### src/rtl/uart_pkg.sv
// Shared definitions for the UART baud-tick generator: default sizing and the
// phase-increment calculation used to set the reset-time baud rate.
package uart_pkg;

   localparam int OS_DEFAULT    = 16;
   localparam int ACC_W_DEFAULT = 24;

   // Rounded NCO increment: round(baud * os * 2^acc_w / (clk_mhz * 1e6)).
   // Evaluated at elaboration; 64-bit intermediates keep the numerator exact
   // for acc_w up to 31 at realistic baud rates.
   function automatic logic [31:0] calc_inc(input int clk_mhz,
                                            input int baud,
                                            input int os,
                                            input int acc_w);
      longint unsigned num;
      longint unsigned den;
      num = 64'(baud) * 64'(os);
      num = num << acc_w;
      den = 64'(clk_mhz) * 64'd1_000_000;
      return 32'((num + den / 64'd2) / den);
   endfunction

endpackage

### src/rtl/uart_baud_nco_if.sv
// Control/tick bundle between the UART control logic (master) and the baud
// tick generator (slave).
interface uart_baud_nco_if
   import uart_pkg::*;
   #(parameter int ACC_W = ACC_W_DEFAULT)
   ();

   logic             en;
   logic             cfg_load;
   logic [ACC_W-1:0] cfg_inc;
   logic             rx_sync;
   logic             os_tick;
   logic             tx_tick;
   logic             rx_sample_tick;

   modport master (
      output en, cfg_load, cfg_inc, rx_sync,
      input  os_tick, tx_tick, rx_sample_tick
   );

   modport slave (
      input  en, cfg_load, cfg_inc, rx_sync,
      output os_tick, tx_tick, rx_sample_tick
   );

endinterface

### src/rtl/uart_tick_div.sv
// Modulo-MOD counter of oversample ticks. clr restarts the phase and wins over
// adv; wrap flags the tick that takes the count from MOD-1 back to 0.
module uart_tick_div #(
   parameter  int MOD   = 16,
   localparam int CNT_W = $clog2(MOD)
) (
   input  logic             sys_clk,
   input  logic             sys_rst,
   input  logic             clr,
   input  logic             adv,
   output logic [CNT_W-1:0] cnt,
   output logic             wrap
);

   localparam logic [CNT_W-1:0] LAST = CNT_W'(MOD - 1);

   // Phase counter: reset/clear to 0, otherwise step on each advance.
   // NOTE: sequential state uses <= so every flop samples pre-edge values.
   always_ff @(posedge sys_clk) begin
      if (sys_rst) begin
         cnt <= '0;
      end else if (clr) begin
         cnt <= '0;
      end else if (adv) begin
         cnt <= (cnt == LAST) ? '0 : cnt + CNT_W'(1);
      end
   end

   assign wrap = adv && (cnt == LAST);

endmodule

### src/rtl/uart_baud_nco.sv
// Fractional baud-tick generator. A phase accumulator adds inc every enabled
// cycle; its carry is the oversample tick. Two tick counters derive the TX
// bit tick and the RX mid-bit sample strobe, the latter re-phased by rx_sync.
module uart_baud_nco
   import uart_pkg::*;
   #(
   parameter int CLK_FRE    = 50,
   parameter int BAUD_RATE  = 115200,
   parameter int OVERSAMPLE = OS_DEFAULT,
   parameter int ACC_W      = ACC_W_DEFAULT
) (
   input  logic           sys_clk,
   input  logic           sys_rst,
   uart_baud_nco_if.slave bus
);

   localparam logic [31:0]      DEF_INC_FULL = calc_inc(CLK_FRE, BAUD_RATE, OVERSAMPLE, ACC_W);
   localparam logic [ACC_W-1:0] DEF_INC      = DEF_INC_FULL[ACC_W-1:0];
   localparam int               CNT_W        = $clog2(OVERSAMPLE);
   localparam logic [CNT_W-1:0] RX_MID       = CNT_W'(OVERSAMPLE / 2 - 1);

   logic [ACC_W-1:0] acc;
   logic [ACC_W-1:0] inc;
   logic [ACC_W:0]   sum;
   logic             os_tick;
   logic [CNT_W-1:0] tx_div;
   logic [CNT_W-1:0] rx_ph;
   logic             tx_wrap;
   logic             rx_wrap_unused;

   assign sum = {1'b0, acc} + {1'b0, inc};

   // Accumulator, increment register and registered carry. Reset beats a
   // load, a load beats en; a frozen generator emits no tick.
   always_ff @(posedge sys_clk) begin
      if (sys_rst) begin
         acc     <= '0;
         inc     <= DEF_INC;
         os_tick <= 1'b0;
      end else if (bus.cfg_load) begin
         acc     <= '0;
         inc     <= bus.cfg_inc;
         os_tick <= 1'b0;
      end else if (bus.en) begin
         acc     <= sum[ACC_W-1:0];
         os_tick <= sum[ACC_W];
      end else begin
         os_tick <= 1'b0;
      end
   end

   // TX bit phase: only a reload restarts it, so RX resync never moves TX.
   // Counters advance on an emitted os_tick even if en has just dropped, so
   // a tick already seen downstream is always accounted for exactly once.
   uart_tick_div #(.MOD(OVERSAMPLE)) u_tx_div (
      .sys_clk (sys_clk),
      .sys_rst (sys_rst),
      .clr     (bus.cfg_load),
      .adv     (os_tick),
      .cnt     (tx_div),
      .wrap    (tx_wrap)
   );

   // RX sample phase: a start-bit sync forces 0 even on a tick cycle. The
   // wrap output is not needed; RX samples at the bit midpoint instead.
   uart_tick_div #(.MOD(OVERSAMPLE)) u_rx_ph (
      .sys_clk (sys_clk),
      .sys_rst (sys_rst),
      .clr     (bus.cfg_load | bus.rx_sync),
      .adv     (os_tick),
      .cnt     (rx_ph),
      .wrap    (rx_wrap_unused)
   );

   assign bus.os_tick        = os_tick;
   assign bus.tx_tick        = tx_wrap;
   assign bus.rx_sample_tick = os_tick && (rx_ph == RX_MID);

endmodule
### src/flat_wrapper.sv
// flat-port wrapper written by rule: the top's interface ports become plain ports
module uart_baud_nco_flat import uart_pkg::*;
#(
   parameter int CLK_FRE    = 50,
   parameter int BAUD_RATE  = 115200,
   parameter int OVERSAMPLE = OS_DEFAULT,
   parameter int ACC_W      = ACC_W_DEFAULT
)
  (sys_clk, sys_rst, bus_en, bus_cfg_load, bus_cfg_inc, bus_rx_sync, bus_os_tick, bus_tx_tick, bus_rx_sample_tick);
  uart_baud_nco_if #(.ACC_W(ACC_W)) bus_i ();
  input  logic sys_clk;
  input  logic sys_rst;
  input wire logic [$bits(bus_i.en)-1:0] bus_en;
  input wire logic [$bits(bus_i.cfg_load)-1:0] bus_cfg_load;
  input wire logic [$bits(bus_i.cfg_inc)-1:0] bus_cfg_inc;
  input wire logic [$bits(bus_i.rx_sync)-1:0] bus_rx_sync;
  output wire logic [$bits(bus_i.os_tick)-1:0] bus_os_tick;
  output wire logic [$bits(bus_i.tx_tick)-1:0] bus_tx_tick;
  output wire logic [$bits(bus_i.rx_sample_tick)-1:0] bus_rx_sample_tick;
  assign bus_i.en = bus_en;
  assign bus_i.cfg_load = bus_cfg_load;
  assign bus_i.cfg_inc = bus_cfg_inc;
  assign bus_i.rx_sync = bus_rx_sync;
  assign bus_os_tick = bus_i.os_tick;
  assign bus_tx_tick = bus_i.tx_tick;
  assign bus_rx_sample_tick = bus_i.rx_sample_tick;
  uart_baud_nco #(.CLK_FRE(CLK_FRE), .BAUD_RATE(BAUD_RATE), .OVERSAMPLE(OVERSAMPLE), .ACC_W(ACC_W)) u_core (.sys_clk(sys_clk), .sys_rst(sys_rst), .bus(bus_i));
endmodule
### config.mk
export PLATFORM = ihp-sg13g2
export DESIGN_NAME = uart_baud_nco_flat
export DESIGN_NICKNAME = d
export VERILOG_FILES = /design/src/rtl/uart_pkg.sv /design/src/rtl/uart_baud_nco_if.sv /design/src/rtl/uart_tick_div.sv /design/src/rtl/uart_baud_nco.sv /design/src/flat_wrapper.sv
export SDC_FILE = /design/constraint.sdc
export NUM_CORES = 1
export LEC_CHECK = 0
export BUFFER_PORTS_ARGS = -buffer_cell sg13g2_buf_1
export CAP_MARGIN = 20
export CORE_UTILIZATION = 25
export DETAILED_ROUTE_END_ITERATION = 6
export PLACE_DENSITY = 0.52
export SETUP_SLACK_MARGIN = 0.1
export SKIP_LAST_GASP = 1
export SLEW_MARGIN = 40
export SYNTH_ARGS = -nofsm -noshare
export SYNTH_HDL_FRONTEND = slang
export SYNTH_SLANG_ARGS = --single-unit
### constraint.sdc
create_clock -name sys_clk -period 1.7 [get_ports sys_clk]
set_input_delay 0.255 -clock sys_clk [delete_from_list [all_inputs] [get_ports sys_clk]]
set_output_delay 0.255 -clock sys_clk [all_outputs]
set_load 0.03 [all_outputs]
==> results of run 1 <==
## final cells by class
type	instances	area share, %
Tie cell	57	4.63
Clock buffer	25	9.03
Timing Repair Buffer	135	11.6
Clock inverter	7	0.426
Inverter	10	0.650
Multi-Input combinational cell	356	42.3
Sequential cell	57	31.4
## sequential cells by signal (all words and copies together) (netlist names)
| signal | cells |
|---|---|
| u_core.inc | 24 |
| u_core.u_tx_div.cnt | 4 |
| u_core.bus.os_tick | 1 |
| u_core.u_rx_ph.cnt | 4 |
| u_core.acc | 24 |
## Yosys cell counts, drive strengths merged
master,instances
nand3b,7
nor3,7
xnor2,28
mux2,18
dfrbpq,57
or2,21
a21o,10
xor2,22
or4,2
and3,6
o21ai,19
nand2b,19
nand2,49
or3,5
inv,10
a22oi,9
and2,17
and4,1
nor2b,4
buf,32
a221oi,6
nand3,10
nor4,4
tiehi,1
nand4,2
a21oi,29
nor2,61
## power by group
part | switching, mW | internal (mW)
Sequential | 0.0378 | 1.86
Combinational | 0.232 | 0.231
Clock | 0.560 | 1.47
## per-layer routing
metal,wire [um],vias to the layer above
Metal5,0,-
Metal4,295,0
Metal3,5180,42
Metal2,7200,1389
Metal1,-,1877
## metrics by stage
stage,instances,area (um2),setup TNS (ps)
after floorplan,512,7490,-219
after global placement,592,7800,-1440
after detailed placement,592,7800,-1810
after CTS,637,8830,-1310
after global routing,647,8940,-3490
final,647,8940,-1280
## logic make-up (layout without fill, tap and decap cells)
kind of cell,Yosys count,count (layout)
muxes,18,18
other,1,57
buffers and inverters,42,177
and+or+nand+nor,215,215
xor gates and xnor gates,50,50
AOI/OAI and AO/OA,73,73
DFF,57,57
## worst max-delay path, cell delays in order (launching register included)
cell	delay, ps
dfrbpq_2	190
buf_2	80
buf_8	70
a22oi_1	70
nor3_2	90
o21ai_1	70
and4_1	100
or4_2	250
o21ai_1	160
buf_1	110
and3_1	130
a21o_2	90
a21oi_2	60
mux2_1	140
mux2_1	150
## how the worst max path moves through the flow
stage | from | end | cells after the start
2_1_floorplan | u_core.inc[9] | u_core.acc[19] | 12
6_report | u_core.acc[3] | u_core.acc[18] | 14
5_1_grt | u_core.acc[2] | u_core.acc[22] | 13
4_1_cts | u_core.inc[9] | u_core.acc[18] | 11
3_5_place_dp | u_core.acc[2] | u_core.acc[18] | 11
3_3_place_gp | u_core.acc[2] | u_core.acc[19] | 11
## repair_timing
action,4_1_cts,5_1_grt
hold buffers,0,0
setup buffers,13,10
setup endpoints to repair,15,17
pin swaps,30,23
gates resized for setup,15,11
==> metrics.md, run 1 <==
| Metric | Value |
|---|---|
| Layout Nets | approximately 660 |
| Status | finished with violations |
| Critical R2R Launch | u_core.acc[3] |
| CP startpoint kind | register |
| CP Data Required Time | about 1900 ps |
| Longest Clk Path Bufs | 2 |
| Hold Slack | 125 ps |
| DP Worst Slack | -237 ps |
| Drt first pass iters | 4 |
| Failing checks | max-fanout violations, negative setup slack |
| Vias/cell | roughly 5.1 |
| XOR/XNOR share of the synthesized area | 10.3% |
| Initial Utilization | between 20% and 30% |
| Synth area leaders | dfrbpq_1 (40%), xnor2_1 (5.7%), nor2_1 (5.6%), nand2_1 (4.8%), mux2_1 (4.6%) |
| Htree depth | 4 |
| Total global routing overflow | 0 |
| Vias in the first global route | roughly 3,500 |
| Number of diodes | 0 |
| Register clock-pin slew on the reported worst setup and hold paths | ~30 ps |
| Final setup vio count | 11 |
| Slew Viols, Final | 0 |
| Remaining antenna violation count | 0 |
| Die Ht | 203 um |
| Reg2reg path depth | 14 |
| Clock Tree Root | buf_8 |
| Avg Inst Size Synth | around 16 um2 |
| Core box area | around 28,000 um2 |
| I/O Buffers | 31 |
| Peak VDD IR | between 15 and 20 mV |
| Cell taking the most area after synthesis | dfrbpq_1 |
| WHS Endpoint | u_core.u_rx_ph.cnt[1] |
| Normalized max-slew margin | between 90% and 100% |
| RSZ-0062 raised after global routing | true |
| Synth Instances | roughly 460 |
| FF+latch count, synth | between 50 and 60 |
| Skew-Pair Late Insertion Delay | 300 ps |
| Simple-Gate Fraction of Synth Area | approximately a quarter |
| Post-Route WL | ~13,000 um |
| Post-synthesis mux area share | under 10% |
| Most common cell after layout, fill and taps aside | buf_1 |
| Static Leak | ~1200 nW |
| Clk sink count | 57 |
| Pwr Total | between 4 and 5 mW |
| CTS tree | done |
| Register area | ~2800 um2 |
| Initial antenna violation count | 0 |
| Via Count | approximately 3,300 |
| Largest net degree at the start of global routing | 17 |
| Largest family of logic cells by synthesized area | simple AND/OR/NAND/NOR gates |
| Busiest grt layer | Metal2 |
| Post-synth top area share | 39.5% |
| Final Core Density | between 30 and 40% |
| First-pass GRT wire length | ~21,000 um |
| Most frequent cells in the layout | buf_1 (130), tiehi (57), nor2_1 (53) |
| Hold depth | 2 |
| Per-cell routed wire length | 19.6 um |
| IO Pins | 32 |
| R2R setup slack | -190 ps |
| Min cycle time layout | around 1900 ps |
| CP max FO | 4 |
| Fin crit share | 111% |
| Netlist cell types | 40 |
| Grt Metal4 use | 0.227% |
| FILL cells | 1,896 |
| Final setup margin | -189 ps |
| Worst Path Class, Setup | reg -> reg |
| Placed wire-length estimate | between 9000 and 10,000 um |
| Share of layout cells above drive strength 1 | 11.0% |
| Rows | between 40 and 50 |
| WP data arrival | 2070 ps |
| Peak Freq | ~530 MHz |
| GR Layer Usage Metal2 | approximately 11% |
| Worst Setup End Kind | register |
| Hold_sp | bus_rx_sync |
| Worst-Margin Slew | around 240 ps |
| Power Dens Cells | ~500 nW/um2 |
| HP Class | in -> reg |
| Post-synthesis sequential area ratio | between 30% and 40% |
| Max-fanout violation count | 1 |
| TAP cells | 0 |
| Area of the multi-input gates | ~3800 um2 |
| Metal3 Use GR | between 6 and 7% |
| Final GP Congestion | roughly 0.47 |
| Clock buffer count from CTS | 17 |
| Max_cap viols | 0 |
| Synth Cell Area | about 7000 um2 |
| Initial drt markers | 139 |
| # DRC | 0 |
| Clock Skews | approximately 4.4 ps |
| Total GRT Usage | 4.38% |
| P&R area growth vs syn | 26.4% |
| Final Hold Vio Count | 0 |
| R2r endpoint | u_core.acc[18] |
| Die span in x | slightly above 200 um |
| Die area | about 41,000 um2 |
| Post-synthesis compound-gate area fraction | between 10% and 20% |
| Yosys warns | 1 |
No activity file was read; power rests on OpenSTA's default activity.
==> run 2: changes to the inputs <==
--- a/config.mk
+++ b/config.mk
@@ -5,11 +5,12 @@
 export SDC_FILE = /design/constraint.sdc
 export NUM_CORES = 1
 export LEC_CHECK = 0
+export ABC_AREA = 1
 export BUFFER_PORTS_ARGS = -buffer_cell sg13g2_buf_1
 export CAP_MARGIN = 20
 export CORE_UTILIZATION = 25
 export DETAILED_ROUTE_END_ITERATION = 6
-export PLACE_DENSITY = 0.52
+export PLACE_DENSITY = 0.53
 export SETUP_SLACK_MARGIN = 0.1
 export SKIP_LAST_GASP = 1
 export SLEW_MARGIN = 40
==> metrics.md, run 2 <==
| Metric | Value |
|---|---|
| TAP cells | 0 (unchanged) |
| Critical-path top delay cell | dfrbpq_2 |
| Register clock-pin slew on the reported worst setup and hold paths | 30 ps (about the same) |
| Buf+Inv Stages, Crit Path | 26 (+23) |
| Most frequent cells in the layout | buf_1 (153), nand2_1 (69), inv_1 (67) |
| Synth area leaders | dfrbpq_1 (47%), nand2_1 (9.6%), a21oi_1 (8.0%), o21ai_1 (6.8%), inv_1 (5.5%) |
| Failing checks | max-fanout violations, negative setup slack |
| Final GP Congestion | 0.481 (+1.8%) |
| Final Hold Vio Count | 0 (unchanged) |
| Fin crit share | 138% (+27 points) |
| DP Worst Slack | -406 ps (-169 ps) |
| Yosys warns | 1 (unchanged) |
| Layout Nets | 675 (+1.8%) |
| Clock Skews | 6.21 ps (+1.82 ps) |
| Die area | 35,500 um2 (-14%) |
| Critical Path Max Stage Delay | 190 ps (-60 ps) |
| Final setup margin | -646 ps (-457 ps) |
| Max_cap viols | 0 (unchanged) |
| Longest Clk Path Bufs | 2 (unchanged) |
| Total GRT Usage | 4.70% (+0.32 points) |
| Peak VDD IR | 6.76 mV (-56%) |
| Dpl cell area | 6850 um2 (-12%) |
| Skew-Pair Late Insertion Delay | 290 ps (about the same) |
| CP max FO | 2 (-2) |
| Clock buffer count from CTS | 17 (unchanged) |
| Clock Tree Root | buf_8 |
| Static Leak | 972 nW (-20%) |
| Top Family by Delay on Critical Path | buffers and inverters |
| Metal2 WL | 6520 um (-9.4%) |
| Final Instance Area | 8220 um2 (-8.1%) |
| Count leader, synth | nand2_1 |
| Rows | 40 (-9.1%) |
| Initial drt markers | 133 (-4.3%) |
| P&R area growth vs syn | 39.6% |
| Largest net degree at the start of global routing | 17 (unchanged) |
| Via Count | 3,258 (-1.5%) |
| Metal3 WL | 4770 um (-7.8%) |
| RSZ-0062 raised after global routing | true |
| Reg2reg path depth | 29 (+15) |
| Peak Freq | 426 MHz (-19%) |
| Final Core Density | 35.5% (+3.4 points) |
| Core box area | 23,200 um2 (-17%) |
| Initial Utilization | 25.4% (+0.052 points) |
| Post-synth top area share | 47.4% (+7.9 points) |
| First-pass GRT wire length | 19,300 um (-6.1%) |
| CP startpoint kind | register |
| Share of layout cells above drive strength 1 | 7.44% (-3.5 points) |
| Slew Viols, Final | 0 (unchanged) |
| Power Dens Cells | 524 nW/um2 (+6.6%) |
| CTS tree | done |
| # DRC | 0 (unchanged) |
| Total global routing overflow | 0 (unchanged) |
| Synth Flop Type | dfrbpq_1 |
| Per-cell routed wire length | 18.0 um (-8.3%) |
| I/O Buffers | 31 (unchanged) |
| Worst Path Class, Setup | reg -> reg |
| FF+latch count, synth | 57 (unchanged) |
| Clk sink count | 57 (unchanged) |
| Most common cell after layout, fill and taps aside | buf_1 |
| Synth Instances | 431 (-5.5%) |
| Number of diodes | 0 (unchanged) |
| Die span in x | 188 um (-7.2%) |
| Vias in the first global route | 3,269 (-6.1%) |
| Final setup vio count | 15 (+4) |
| Synth Cell Area | 5890 um2 (-17%) |
| Post-synthesis sequential area ratio | 47.4% (+7.9 points) |
| Most common cell on crit path | buf_1 |
| Die Ht | 188 um (-7.2%) |
| Netlist cell types | 23 (-43%) |
| Cell taking the most area after synthesis | dfrbpq_1 |
| Htree depth | 4 (unchanged) |
| Min cycle time layout | 2350 ps (+457 ps) |
| CP Data Required Time | 1860 ps (-20 ps) |
| Post-Route WL | 11,800 um (-6.6%) |
| Remaining antenna violation count | 0 (unchanged) |
| Worst Setup End Kind | register |
| Worst-Margin Slew | 227 ps (-14.1 ps) |
| Normalized max-slew margin | 90.9% (+0.56 points) |
| Initial antenna violation count | 0 (unchanged) |
| Hold bufs inserted after CTS | 0 (unchanged) |
| Hold depth | 3 (+1) |
| Vias/cell | 4.94 (-3.3%) |
| Worst path depth | 29 (+15) |
| Most frequent cells after synthesis | nand2_1 (78), inv_1 (60), dfrbpq_1 (57) |
| Avg Inst Size Synth | 13.7 um2 (-12%) |
| Status | finished with violations |
| HP Class | in -> reg |
| Metal4 wire len | 535 um (+81%) |
| Biggest regs | u_core.acc x24, u_core.inc x24 |
| Max-fanout violation count | 1 (unchanged) |
| WP data arrival | 2500 ps (+430 ps) |
| Drt first pass iters | 4 (unchanged) |
| IO Pins | 32 (unchanged) |
| Placed wire-length estimate | 8440 um (-12%) |
-- run 2: cell count changes in the layout (fill, tap and decap cells not counted), sizes merged, moves of 19 or more --
cell	delta
buf	+19
o21ai	+25
a21oi	+24
inv	+50
nor2	-19
or2	-21
nand2	+33
-- run 2: repair_timing --
item,4_1_cts,5_1_grt
gates resized for setup,4,8
pin swaps,8,3
setup buffers,67,1
setup endpoints to repair,13,17
endpoints found under the hold margin,0,0
-- run 2: stage by stage --
stage | std cells | hold WS [ps] | total power [mW] | TNS [ps]
6_report | 659 | 129 | 4.31 | -5080
5_1_grt | 659 | 107 | 4.48 | -8430
4_1_cts | 658 | 107 | 4.34 | -3630
3_5_place_dp | 559 | 298 | 2.25 | -2760
3_3_place_gp | 559 | 292 | 2.24 | -2120
2_1_floorplan | 487 | 279 | 2.15 | -698
-- run 2: cell families after synthesis --
family                 share of synthesized area (%)
buffers and inverters                           7.28
XOR/XNOR                                        4.69
AND/OR/NAND/NOR                                 23.4
other                                          0.123
AO/OA/AOI/OAI                                   17.1
flip-flops                                      47.4
-- run 2: path summary, 6_finish.rpt --
check / startpoint / to / slack [ps]
setup / recovery: u_core.acc[0] / u_core.acc[1] / -650
hold reg to reg: u_core.inc[8] / u_core.inc[8] / 300
setup reg to reg: u_core.acc[0] / u_core.acc[1] / -650
hold / removal: bus_cfg_inc[20] / u_core.inc[20] / 130
-- run 2: final cells by class --
type | count | area [um2]
Fill cell | 1533 | 14900
Sequential cell | 57 | 2800
Multi-Input combinational cell | 299 | 2700
Timing Repair Buffer | 154 | 1130
Clock buffer | 25 | 807
Tie cell | 57 | 414
Inverter | 60 | 327
Clock inverter | 7 | 38.1
-- run 2: where the power goes --
group          internal [mW]  switching, mW
registers               1.87         0.0290
logic                  0.170          0.219
clock network           1.47          0.549
total                   3.51          0.797
-- run 2: worst register-to-register path: cells and delay by family, from the launching register on --
| kind | cells | stage delay, ps |
|---|---|---|
| simple gates | 1 | 60 |
| xor+xnor | 1 | 100 |
| compound gates | 1 | 90 |
| buf+inv | 26 | 1760 |
| flops | 1 | 190 |
-- run 2: layer usage --
| metal | up-vias | track usage, % | part of all wire, % |
|---|---|---|---|
| Metal2 | 1372 | 12.3 | 55 |
| Metal4 | 0 | 0.301 | 4.5 |
| Metal1 | 1811 | - | - |
| Metal5 | - | 0 | 0 |
| Metal3 | 75 | 6.87 | 40 |
==> run 3: changes to the inputs <==
--- a/config.mk
+++ b/config.mk
@@ -16,4 +16,5 @@
 export SLEW_MARGIN = 40
 export SYNTH_ARGS = -nofsm -noshare
 export SYNTH_HDL_FRONTEND = slang
+export SYNTH_HIERARCHICAL = 1
 export SYNTH_SLANG_ARGS = --single-unit
==> metrics.md, run 3 <==
| Metric | Value |
|---|---|
| Final Instance Area | 8350 um2 (+1.6%) |
| Htree depth | 4 (unchanged) |
| Final Core Density | 34.5% (-0.96 points) |
| Static Leak | 1030 nW (+5.7%) |
| Hold depth | 3 (unchanged) |
| Synth Instances | 448 (+3.9%) |
| DP Worst Slack | -369 ps (+36.4 ps) |
| CP Data Required Time | 1870 ps (about the same) |
| Final Hold Vio Count | 0 (unchanged) |
| Power Dens Cells | 521 nW/um2 (-0.61%) |
| Worst-Margin Slew | 242 ps (+15.0 ps) |
| Clock Tree Root | buf_8 |
| Die Ht | 192 um (+1.7%) |
| TAP cells | 0 (unchanged) |
| Hold bufs inserted after CTS | 0 (unchanged) |
| Slew Viols, Final | 0 (unchanged) |
| Vias in the first global route | 3,291 (+0.67%) |
| CP startpoint kind | register |
| Per-cell routed wire length | 18.4 um (+2.2%) |
| Skew-Pair Late Insertion Delay | 300 ps (about the same) |
| Hold_sp | bus_cfg_inc[22] |
| Most common cell on crit path | buf_1 |
| WHS Endpoint | u_core/inc[22] |
| # DRC | 0 (unchanged) |
| R2r endpoint | u_core/acc[4] |
| Avg Inst Size Synth | 13.7 um2 (+0.18%) |
| Layout Nets | 672 (-0.44%) |
| Initial antenna violation count | 0 (unchanged) |
| Status | finished with violations |
| Max-fanout violation count | 1 (unchanged) |
| Register clock-pin slew on the reported worst setup and hold paths | 30 ps (about the same) |
| FILL cells | 1,631 (+6.4%) |
| Largest net degree at the start of global routing | 17 (unchanged) |
| Failing checks | max-fanout violations, negative setup slack |
| Via Count | 3,247 (-0.34%) |
| Clock buffer count from CTS | 17 (unchanged) |
| Fin crit share | 133% (-5.5 points) |
| Synth Cell Area | 6130 um2 (+4.1%) |
| Share of layout cells above drive strength 1 | 14.5% (+7.0 points) |
| Final GP Congestion | 0.471 (-2.1%) |
| I/O Buffers | 31 (unchanged) |
| IO Pins | 32 (unchanged) |
| Die span in x | 192 um (+1.7%) |
| Placed wire-length estimate | 8640 um (+2.4%) |
| Die area | 36,700 um2 (+3.4%) |
| Final setup vio count | 13 (-2) |
| Most common cell after layout, fill and taps aside | buf_1 |
| Initial drt markers | 101 (-24%) |
| First-pass GRT wire length | 19,300 um (-0.15%) |
| Critical-path top delay cell | dfrbpq_2 |
| Critical R2R Launch | u_core/inc[0] |
| Critical Path Max Stage Delay | 190 ps (about the same) |
| Final setup margin | -554 ps (+92.7 ps) |
| Rows | 41 (+2.5%) |
| Biggest regs | u_core/acc x24, u_core/inc x24 |
| HP Class | in -> reg |
| Number of diodes | 0 (unchanged) |
| Total global routing overflow | 0 (unchanged) |
| Clock Skews | 7.72 ps (+1.51 ps) |
| Peak VDD IR | 20.9 mV (+210%) |
| CTS tree | done |
| Most frequent cells in the layout | buf_1 (128), inv_1 (68), nand2_1 (57), tiehi (57), dfrbpq_1 (53) |
| Core box area | 24,200 um2 (+4.4%) |
| WP data arrival | 2420 ps (-80 ps) |
| Peak Freq | 444 MHz (+4.1%) |
| Drt first pass iters | 4 (unchanged) |
| Clk sink count | 57 (unchanged) |
| Total GRT Usage | 4.64% (-0.063 points) |
| Reg2reg path depth | 28 (-3.4%) |
| RSZ-0062 raised after global routing | true |
| Initial Utilization | 25.4% (-0.072 points) |
| Normalized max-slew margin | 90.3% (-0.60 points) |
| P&R area growth vs syn | 36.2% |
| CP max FO | 2 (unchanged) |
| Yosys warns | 6 (+5) |
| Remaining antenna violation count | 0 (unchanged) |
| Dpl cell area | 7120 um2 (+3.9%) |
| Worst Setup End Kind | register |
| Vias/cell | 4.95 (+0.12%) |
| Min cycle time layout | 2250 ps (-92.7 ps) |
| Post-Route WL | 12,000 um (+1.7%) |
| R2R setup slack | -550 ps (+90 ps) |
| Worst Path Class, Setup | reg -> reg |
| Max_cap viols | 0 (unchanged) |
| Longest Clk Path Bufs | 2 (unchanged) |
-- run 3: power by group --
group | switching (mW) | internal (mW) | total (mW)
clock network | 0.557 | 1.47 | 2.03
logic | 0.241 | 0.181 | 0.422
registers | 0.0303 | 1.87 | 1.90
-- run 3: routing by layer --
metal	vias to the layer above	routed length, um	track usage (%)
Metal1	1822	-	-
Metal2	1365	6820	12.0
Metal3	60	4880	7.07
Metal4	0	340	0
Metal5	-	0	0
-- run 3: worst max-delay path by stage --
stage                       start        endpoint  slack, ps  cells after the start
floorplan           u_core/acc[0]  u_core/acc[22]       -180                     23
global placement    u_core/acc[0]  u_core/acc[22]       -290                     23
detailed placement  u_core/inc[1]  u_core/acc[22]       -370                     23
CTS                 u_core/acc[0]  u_core/acc[22]       -350                     23
global route        u_core/inc[0]   u_core/acc[4]       -690                     28
finish              u_core/inc[0]   u_core/acc[4]       -550                     28
-- run 3: through the flow --
step           setup TNS [ps]  hold slack (ps)  power, mW  cells
2_1_floorplan            -775              279       2.16    502
3_3_place_gp            -1870              293       2.26    581
3_5_place_dp            -2310              299       2.27    581
4_1_cts                 -3140              110       4.36    651
5_1_grt                 -6900             97.1       4.52    656
6_report                -4400              127       4.35    656
-- run 3: cell type report --
type | count | area [um2] | share of cell area (%)
Clock inverter | 7 | 38.1 | 0.456
Timing Repair Buffer | 135 | 1010 | 12.1
Sequential cell | 57 | 2800 | 33.5
Multi-Input combinational cell | 309 | 2900 | 34.7
Tie cell | 57 | 414 | 4.95
Clock buffer | 25 | 807 | 9.67
Inverter | 66 | 383 | 4.58
-- run 3: critical path: cells and delay by family (launching register included) --
family                    cells  cell delay [ps]
xor gates and xnor gates      1               90
buffers and inverters        21             1410
AOI/OAI and AO/OA             2              200
DFF                           1              190
and+or+nand+nor               4              220
-- run 3: timing repair --
| item | CTS | global route |
|---|---|---|
| setup endpoints to repair | 11 | 17 |
| setup buffers | 38 | 5 |
| pin swaps | 7 | 10 |
| cloned | 0 | 0 |
| gates resized for setup | 5 | 22 |
